<file path="config.mk">
export PLATFORM = asap7
export DESIGN_NAME = serial_adder
export DESIGN_NICKNAME = d
export VERILOG_FILES = /design/src/rtl/serial_adder.sv
export SDC_FILE = /design/constraint.sdc
export NUM_CORES = 1
export LEC_CHECK = 0
export BUFFER_PORTS_ARGS = -buffer_cell BUFx4_ASAP7_75t_R
export CAP_MARGIN = 30
export CORE_MARGIN = 1.5
export CORE_UTILIZATION = 55
export CORNER = BC
export CTS_CLUSTER_SIZE = 10
export DETAILED_ROUTE_END_ITERATION = 6
export PLACE_DENSITY = 0.79
export RECOVER_POWER = 25
export SLEW_MARGIN = 10
export SYNTH_ARGS = -nofsm -noshare
export SYNTH_HDL_FRONTEND = slang
export SYNTH_SLANG_ARGS = --single-unit
export TNS_END_PERCENT = 50
</file>
<file path="constraint.sdc">
# times in ps, capacitances in fF
create_clock -name CLK -period 211 [get_ports CLK]
set_input_delay 42.2 -clock CLK [delete_from_list [all_inputs] [get_ports CLK]]
set_output_delay 42.2 -clock CLK [all_outputs]
set_load 2 [all_outputs]
</file>
<file path="src/rtl/serial_adder.sv">
// Bit-serial WIDTH-bit adder built from two half-adder cells and a carry flop, LSB first.
// Define SERIAL_ADDER_SUB_EN to add a SUB input that turns the operation into A - B.

module serial_adder_ha (
  input  logic a_i,
  input  logic b_i,
  output logic s_o,
  output logic c_o
);
  assign s_o = a_i ^ b_i;
  assign c_o = a_i & b_i;
endmodule

module serial_adder #(
  parameter int unsigned WIDTH = 8
) (
  input  logic             CLK,
  input  logic             RST,
  input  logic             START,
  input  logic [WIDTH-1:0] A,
  input  logic [WIDTH-1:0] B,
`ifdef SERIAL_ADDER_SUB_EN
  input  logic             SUB,
`endif
  output logic             BUSY,
  output logic             DONE,
  output logic [WIDTH-1:0] SUM,
  output logic             COUT
);

  localparam int unsigned CntW = $clog2(WIDTH);

  typedef enum logic [1:0] {StIdle, StAdd, StFin} state_e;

  state_e           state_q, state_d;
  logic [WIDTH-1:0] a_q, a_d;
  logic [WIDTH-1:0] b_q, b_d;
  logic [WIDTH-1:0] res_q, res_d;
  logic [WIDTH-1:0] sum_q, sum_d;
  logic             carry_q, carry_d;
  logic             cout_q, cout_d;
  logic [CntW-1:0]  cnt_q, cnt_d;

  logic ha0_s, ha0_c, ha1_s, ha1_c;
  logic bit_s, bit_c;
  logic last_bit;
  logic start_b_inv;
  logic start_carry;

  // One full-adder slice: two half adders plus an OR on the carries.
  serial_adder_ha u_ha0 (
    .a_i (a_q[0]),
    .b_i (b_q[0]),
    .s_o (ha0_s),
    .c_o (ha0_c)
  );

  serial_adder_ha u_ha1 (
    .a_i (ha0_s),
    .b_i (carry_q),
    .s_o (ha1_s),
    .c_o (ha1_c)
  );

  assign bit_s    = ha1_s;
  assign bit_c    = ha0_c | ha1_c;
  assign last_bit = (cnt_q == CntW'(WIDTH - 1));

`ifdef SERIAL_ADDER_SUB_EN
  // Subtraction as A + ~B + 1; the +1 enters through the preset carry.
  assign start_b_inv = SUB;
  assign start_carry = SUB;
`else
  assign start_b_inv = 1'b0;
  assign start_carry = 1'b0;
`endif

  always_ff @(posedge CLK) begin
    if (RST) begin
      state_q <= StIdle;
      a_q     <= '0;
      b_q     <= '0;
      res_q   <= '0;
      sum_q   <= '0;
      carry_q <= 1'b0;
      cout_q  <= 1'b0;
      cnt_q   <= '0;
    end else begin
      state_q <= state_d;
      a_q     <= a_d;
      b_q     <= b_d;
      res_q   <= res_d;
      sum_q   <= sum_d;
      carry_q <= carry_d;
      cout_q  <= cout_d;
      cnt_q   <= cnt_d;
    end
  end

  always_comb begin
    state_d = state_q;
    unique case (state_q)
      StIdle:  if (START) state_d = StAdd;
      StAdd:   if (last_bit) state_d = StFin;
      StFin:   state_d = StIdle;
      default: state_d = StIdle;
    endcase
  end

  always_comb begin
    a_d     = a_q;
    b_d     = b_q;
    res_d   = res_q;
    sum_d   = sum_q;
    carry_d = carry_q;
    cout_d  = cout_q;
    cnt_d   = cnt_q;
    unique case (state_q)
      StIdle: begin
        if (START) begin
          a_d     = A;
          b_d     = start_b_inv ? ~B : B;
          carry_d = start_carry;
          cnt_d   = '0;
        end
      end
      StAdd: begin
        res_d   = {bit_s, res_q[WIDTH-1:1]};
        a_d     = a_q >> 1;
        b_d     = b_q >> 1;
        carry_d = bit_c;
        cnt_d   = cnt_q + CntW'(1);
        if (last_bit) begin
          sum_d  = {bit_s, res_q[WIDTH-1:1]};
          cout_d = bit_c;
        end
      end
      default: ;
    endcase
  end

  always_comb begin
    BUSY = (state_q == StAdd);
    DONE = (state_q == StFin);
    SUM  = sum_q;
    COUT = cout_q;
  end

endmodule

</file>
# == After elaboration in Yosys (flattened, before gate mapping) ==
# Index checks and enable logic that the tools add are counted.
# word_totals
reg_bits,39
inputBits,19
out_inout_bits,11
word_cells,35
# classes
n_addsub,1
eq_ne,5
mux,11
n_bitwise,5
reduce_logical,5
# ops
cell,n
$pmux W8 S2,2
$mux W8,2
$pmux W3 S2,1
$reduce_and A2 Y1,3
$mux W2,2
$pmux W2 S2,1
$add A3 B1 Y3 const B,1
$eq A3 B3 Y1 const B,1
$mux W3,1
$and A1 B1 Y1,2
$eq A2 B1 Y1 const B,1
$eq A2 B2 Y1 const B,1
$logic_not A2 Y1,1
$ne A2 B1 Y1 const B,1
$ne A2 B2 Y1 const B,1
$pmux W1 S2,1
$reduce_bool A2 Y1,1
$xor A1 B1 Y1,2
$mux W1,1
$or A1 B1 Y1,1

# == Logic depth before layout (Yosys ltp) ==
# Gate-level depths: netlist of the first run.
# depth
ltp_word,4
ltp_mapped,6
mapped_depth_nobuf,5

# == Hierarchy ==
# Synthesis of the first run repeated with hierarchy kept, for this count alone.
# unflattened
hier_cells,186
hier_area_um2,25.909
# modules_own_cells
mod,n_inst,cells_each,area_per_inst_um2
serial_adder,1,182,25.384
serial_adder_ha,2,2,0.262

# == Worst setup path after synthesis of the first run ==
# OpenSTA, ideal clock, no wires.
# synth_path
kind,register to register
from,register cnt_q[1]
to,"register cout_q, in the netlist COUT"
setup_time_ps,15.2
arrival_time_ps,142.7
required_time_ps,195.8
path_slack_ps,53.1
path_stages_with_launch,5
synth_period_minus_slack_ps,157.9
path_cell_list,DFFHQNx1 -> OR4x1 -> NOR2x2 -> BUFx6f -> OA211x2
# synth_between
elab_chain_cells,2
# synth_rtl
item,line,rtl
from (decl),42,"logic [CntW-1:0] cnt_q, cnt_d;"
from (signal assigned),96,cnt_q <= cnt_d;
$eq A3 B3 Y1,67,assign last_bit = (cnt_q == CntW'(WIDTH - 1));
$reduce_and A2 Y1 (no source line),n/a,
to (signal assigned),95,cout_q <= cout_d;
to (decl),41,"logic cout_q, cout_d;"
# Every way passes these cells.
# A chain may end at the register's enable or synchronous reset.

# == Final worst setup path of the first run ==
# layout_path
from,register state_q[0]
to,output port BUSY
# layout_between
elab_chain_cells,1
# layout_rtl
item,line,rtl
from (decl),35,"state_e state_q, state_d;"
from (signal assigned),80,state_q <= StIdle;
from (signal assigned),89,state_q <= state_d;
$eq A2 B1 Y1,143,BUSY = (state_q == StAdd);
to (decl),25,"output logic BUSY,"
# Every way passes these cells.

==> results of run 1 <==
## stage by stage
stage / instance area (sq um) / hold WS (ps) / setup WS (ps) / utilization [%]
finish: 29.6 / 25.3 / 4.24 / 68.2
global route: 29.6 / 24.9 / 0.668 / 68.2
CTS: 29.6 / 25.2 / 2.24 / 68.2
detailed placement: 28.4 / 41.7 / 46.4 / 65.5
global placement: 28.4 / 41.8 / 51.1 / 65.5
floorplan: 24.8 / 40.3 / 53.1 / -
## per-layer routing
| layer | wire (um) | up-vias | track usage (%) |
|---|---|---|---|
| M1 | - | 647 | - |
| M2 | 169 | 841 | 11.7 |
| M3 | 180 | 69 | 9.29 |
| M4 | 28 | 23 | 2.43 |
| M5 | 22 | 0 | 2.91 |
| M6 | 0 | 0 | 0 |
| M7 | 0 | - | 0 |
## worst max-delay path by stage
stage / start / end / slack, ps / cells after the start
finish: state_q[0] / BUSY / 4 / 4
global route: state_q[0] / BUSY / 0.7 / 4
CTS: state_q[0] / BUSY / 2 / 4
detailed placement: cnt_q[1] / SUM[7] / 46 / 4
global placement: state_q[0] / BUSY / 51 / 4
floorplan: cnt_q[1] / COUT / 53 / 4
## logic make-up (layout without fill, tap and decap cells)
family	Yosys count	after routing
fa+ha+maj	1	1
compound gates	54	54
flops	38	38
buf+inv	36	64
simple gates	45	45
## power groups by stage
stage | clock (mW) | combinational [mW] | sequential, mW
2_1_floorplan | 0 | 0.0646 | 0.309
3_3_place_gp | 0 | 0.0795 | 0.310
3_5_place_dp | 0 | 0.0805 | 0.310
4_1_cts | 0.235 | 0.0808 | 0.300
5_1_grt | 0.243 | 0.0844 | 0.301
6_report | 0.234 | 0.0806 | 0.300
## state kept, by name, summed over array words and instances (netlist names)
| name | count |
|---|---|
| SUM | 8 |
| a_q | 8 |
| b_q | 8 |
| res_q | 7 |
| cnt_q | 3 |
| state_q | 2 |
| COUT | 1 |
| carry_q | 1 |
## layout make-up
| cell class | count | area share, % |
|---|---|---|
| clock buffers | 8 | 3.89 |
| inverters | 24 | 3.65 |
| multi-input cells | 100 | 39.2 |
| flip-flops and latches | 38 | 37.5 |
| well taps | 48 | 4.73 |
| repair buffers | 32 | 11.1 |
## layout by cell type, fill, tap and decap left out, drive strengths merged
cell type	Yosys	routed
AOI221	14	14
OAI21	1	1
AND2	5	5
AOI211	1	1
NAND2	31	31
DFFHQN	38	38
INV	24	24
OAI22	1	1
OA21	17	17
AO22	2	2
AO21	1	1
FA	1	1
AOI21	1	1
BUF	12	40
OA211	16	16
AND3	3	3
NOR2	3	3
OR3	1	1
OR4	2	2
## worst max-delay path, cell delays in order (launching register included)
cell and delay [ps]:
DFFHQNx2 53, INVx2 11, NAND2x1 15, INVx2 18, BUFx4 26
## timing repair
item / CTS / global route
endpoints found under the setup margin: 0 / 1
gates resized for setup: 0 / 1
hold buffers: 0 / 0
==> flow_metrics.tcl, run 1 <==
set metrics [dict create \
    seqCellArea_sq_um 11.1 \
    slew_headroom_pct 71.0 \
    cp_max_fo 9 \
    routed_wl_um 400 \
    ys_top_cells_by_area "DFFHQNx1 45%, AOI221x1 12%, NAND2x1 11%" \
    setup_viol 0 \
    yosysMostFrequentCell "DFFHQNx1" \
    cts_tree "done" \
    ys_warn_count 1 \
    synth-main-ff-cell "DFFHQNx1" \
    drt_iter0_drc 26 \
    netlist_area_sq_um 24.8 \
    first_global_vias 1506 \
    drc 0 \
    outcome "finished, final reports clean" \
    fin_crit_sh_pct 98.0 \
    rsz0062_at_grt "false" \
    p_comb_share_pct 13.1 \
    yosys.area.top_type_share_pct 44.7 \
    sw_frac_of_total_pct 24.2 \
    worst_pin_slew_ps 92.7 \
    cts_num_sinks 38 \
    seq_power_share_pct 48.8 \
    crit_arrival_ps 165 \
    end_kind "primary output" \
    dp_cells 242 \
    gp_congestion 0.480 \
    cts.clk_slew.worst_paths_ps 29 \
    hpwl_um 293 \
    wl_per_cell_um 1.60 \
    reg2reg_to "a_q[0]" \
    yosysSeqAreaShare_pct 44.7 \
    min_path_cells 3 \
    setup_tns_ps 0 \
    via_per_inst 6.32 \
    p_leak_nw 17.5 \
    p_per_area_nw_per_um2 20800 \
    peakVddDrop_uv 4710 \
    yosys-top-cells-count "38 x DFFHQNx1, 31 x NAND2x1, 22 x INVx1" \
    root_buffer "BUFx2" \
    async_flop_share_pct 0 \
    crit_required_ps 169 \
    yosysUniqueCellTypes 24 \
    grt_pass1_wl_um 677 \
    diodes 0 \
    fp.dieW_um 9.71 \
    clockBufferDepth 2 \
    dieArea_sq_um 94.3 \
    synth_xor_area_share_pct 0 \
    postCtsSetupRepairBufs 0 \
    first_pass_iters 4 \
    clkPwrFrac_pct 38.1 \
    multiInputGateArea_sq_um 11.6 \
    synth_fa_ha_area_share_pct 0.824 \
    gr-total-overflow 0 \
    grt_max_degree 38 \
    htree_levels 2 \
    initial_core_util_pct 57.1 \
    power_uw 615 \
    final_nets 221 \
    antenna_left 0 \
    worst-r2r-cell-count 5 \
    fin_skew_ps 3.77 \
    fin_cells 250 \
    ios 30 \
    timing.rr.start "state_q[0]" \
    port_buffers 29 \
    row_count 24 \
    synth-simple-area-share_pct 16.2 \
    finalMaxSlewViolations 0 \
    fin_crit_ps 207 \
    clkLatencyLatePin_ps 40 \
    yosysTopAreaCell "DFFHQNx1" \
    drive_above_1_share_pct 40.6 \
    synth_comb_area_leader "compound AO/OA/AOI/OAI gates" \
    synth_compound_area_share_pct 29.7 \
    final-hold-violation-count 0 \
    drv_cap 0 \
    criticalPathCategory "register to primary output" \
    syn_inst 174 \
    fillers 216 \
    synth_nets 194 \
    fp.dieH_um 9.71 \
    holdCritStartpoint "B[0]" \
    p_int_uw 466 \
    ys_ff_latch 38 \
    syn_avg_cell_area_sq_um 0.142 \
    vias 1580 \
    critPathLaunchType "register" \
    p_sw_uw 149 \
    hp-class "input pin to register" \
    fmax_ghz 4.84 \
    grt.total_usage_pct 5.35 \
    area_growth_pct 19.4 \
    numCtsBuffers 5 \
    hold_end "b_q[0]" \
    core_area_sq_um 43.4 \
    regToRegSetupSlack_ps 42 \
]
(Power assumes the default switching activity.)
==> inputs of run 2 (changes only) <==
--- a/config.mk
+++ b/config.mk
@@ -5,6 +5,7 @@
 export SDC_FILE = /design/constraint.sdc
 export NUM_CORES = 1
 export LEC_CHECK = 0
+export ABC_AREA = 1
 export BUFFER_PORTS_ARGS = -buffer_cell BUFx4_ASAP7_75t_R
 export CAP_MARGIN = 30
 export CORE_MARGIN = 1.5
@@ -12,8 +13,10 @@
 export CORNER = BC
 export CTS_CLUSTER_SIZE = 10
 export DETAILED_ROUTE_END_ITERATION = 6
-export PLACE_DENSITY = 0.79
+export GPL_ROUTABILITY_DRIVEN = 1
+export PLACE_DENSITY = 0.78
 export RECOVER_POWER = 25
+export REMOVE_ABC_BUFFERS = 1
 export SLEW_MARGIN = 10
 export SYNTH_ARGS = -nofsm -noshare
 export SYNTH_HDL_FRONTEND = slang
==> run 2 against run 1 <==
Worst setup slack better by 3.5 ps. Hold slack got worse by 3.2 ps. Combinational power is 51% higher. Count of clock-buffer cells in the layout unchanged. Critical endpoint is now DONE. Largest power group unchanged.
==> flow_metrics.tcl, run 2 <==
set metrics [dict create \
    clkLatencyLatePin_ps 38 \
    yosysUniqueCellTypes 20 \
    path_cells "BUFx4f, NOR2x1, BUFx4" \
    hp-class "input pin to register" \
    first_pass_iters 2 \
    via_per_inst 5.72 \
    cts_tree "done" \
    p_leak_nw 19.0 \
    fin_cells 324 \
    drt_iter0_drc 17 \
    drc 0 \
    mostFrequentLayoutCell "INVx1" \
    wl_m2_um 174 \
    fin_skew_ps 3.32 \
    setup_viol 0 \
    ctsHoldBuffers 0 \
    root_buffer "BUFx2" \
    dp_cells 315 \
    end_kind "primary output" \
    worst_pin_slew_ps 115 \
    crit_arrival_ps 161 \
    syn_inst 243 \
    finalMaxSlewViolations 0 \
    yosys-top-cells-count "44 x INVx1, 38 x DFFHQNx1, 36 x AOI21x1" \
    initial_core_util_pct 56.6 \
    grt_max_degree 38 \
    final_nets 289 \
    cp_max_fo 15 \
    path_buf_inv 2 \
    slew_headroom_pct 64.1 \
    dr_wl_m4_um 32 \
    wl_per_cell_um 1.29 \
    path_delay_family "flip-flops" \
    criticalPathCategory "register to primary output" \
    vias 1852 \
    drv_cap 0 \
    core_area_sq_um 53.9 \
    whs_ps 22.2 \
    outcome "finished, final reports clean" \
    diodes 0 \
    htree_levels 2 \
    wl_m3_um 196 \
    clockBufferDepth 2 \
    yosysTopAreaCell "DFFHQNx1" \
    yosysMostFrequentCell "INVx1" \
    yosys.area.top_type_share_pct 36.3 \
    ys_ff_latch 38 \
    cpPeakStageDelay_ps 55 \
    async_flop_share_pct 0 \
    final_cell_mix "44 x INVx1, 37 x DFFHQNx1, 36 x AOI21x1, 33 x NOR2x1, 29 x BUFx4" \
    drive_above_1_share_pct 19.3 \
    gr-total-overflow 0 \
    grt.total_usage_pct 4.98 \
    critPathLaunchType "register" \
    yosysSeqAreaShare_pct 36.3 \
    antenna_left 0 \
    routed_wl_um 419 \
    cts_num_sinks 38 \
    ios 30 \
    dieArea_sq_um 109 \
    final-hold-violation-count 0 \
    grt_pass1_wl_um 737 \
    row_count 27 \
    fin_crit_ps 203 \
    p_per_area_nw_per_um2 17100 \
    cts.clk_slew.worst_paths_ps 26 \
    final_core_util_pct 64.7 \
    worst_path_max_delay_cell "DFFHQNx2" \
    fin_crit_sh_pct 96.3 \
    ys_top_cells_by_area "DFFHQNx1 36%, AOI21x1 14%, NOR2x1 9.5%" \
    ys_warn_count 1 \
    port_buffers 29 \
    rsz0062_at_grt "false" \
    fp.dieH_um 10.5 \
    regToRegSetupSlack_ps 19 \
    area_growth_pct 14.3 \
    syn_avg_cell_area_sq_um 0.126 \
    first_global_vias 1795 \
    fp.dieW_um 10.5 \
    gp_congestion 0.500 \
    peakVddDrop_uv 4180 \
    netlist_area_sq_um 30.5 \
    numCtsBuffers 5 \
    fmax_ghz 4.92 \
    synth-main-ff-cell "DFFHQNx1" \
    crit_required_ps 169 \
    hpwl_um 294 \
]
[run 2: changes by cell type after synthesis, moves of 4 or more]
| cell | previous run | this run |
|---|---|---|
| AOI221x1 | 14 | 0 |
| AO21x1 | 1 | 22 |
| AOI21x1 | 1 | 36 |
| OAI21x1 | 1 | 10 |
| OA211x2 | 16 | 0 |
| NAND3x1 | 0 | 9 |
| NAND2x1 | 31 | 10 |
| NOR2x1 | 2 | 33 |
| NOR3x1 | 0 | 15 |
| OA21x2 | 17 | 3 |
| AND2x2 | 5 | 1 |
| INVx1 | 22 | 44 |
[run 2: power by group]
group / leakage (nW) / switching [mW] / total, mW / internal [mW]
registers: 6.22 / 0.0132 / 0.304 / 0.291
clock network: 0.576 / 0.0894 / 0.171 / 0.0813
logic: 12.2 / 0.0716 / 0.122 / 0.0502
[run 2: kinds of logic (layout without fill, tap and decap cells)]
family / count (synthesis) / count (layout) / synth area share, %
AO/OA/AOI/OAI: 71 / 71 / 24.9
AND/OR/NAND/NOR: 71 / 71 / 26.5
buffers and inverters: 62 / 89 / 11.7
flip-flops: 38 / 38 / 36.3
adder cells (fa/ha/maj): 1 / 1 / 0.669
[run 2: what timing repair did]
action	CTS	global route
resized for setup	1	2
pin swaps	0	0
setup buffers	0	1
setup endpoints to repair	1	2
hold endpoints to repair	0	0
[run 2: worst paths after layout]
kind              startpoint        to  cells after the start
setup / recovery  state_q[1]      DONE                      3
hold / removal          B[7]    b_q[7]                      3
setup reg to reg  state_q[0]    b_q[5]                      5
hold reg to reg     res_q[6]  res_q[5]                      1
[run 2: metrics by stage]
step	TNS (ps)	cell area, sq um	power, mW	worst slack (ps)
global route	0	34.9	0.613	0.879
global placement	0	34.0	0.435	44.9
floorplan	-2645	29.0	0.408	-92.9
CTS	0	34.9	0.598	3.43
detailed placement	0	34.0	0.436	44.1
finish	0	34.9	0.596	7.74
[run 2: routing by layer]
metal | part of all wire [%] | vias up | global-route usage (%)
M1 | - | 812 | -
M2 | 42 | 971 | 11.2
M3 | 47 | 54 | 9.10
M4 | 7.6 | 15 | 2.41
M5 | 3.6 | 0 | 1.70
M6 | 0 | 0 | 0
M7 | 0 | - | 0
[run 2: area by class of cell]
type / instances / area (sq um)
Tap cell: 54 / 1.57
Inverter: 46 / 2.06
Clock buffer: 8 / 0.787
Sequential cell: 38 / 11.1
Fill cell: 279 / 19.0
Timing Repair Buffer: 35 / 3.51
Multi-Input combinational cell: 143 / 15.9
[run 2: worst register-to-register path: stages (launching register included)]
cell,delay (ps)
DFFHQNx1,47
INVx3,11
OAI21x1,21
BUFx2,59
NOR3x1,34
NOR2x1,10
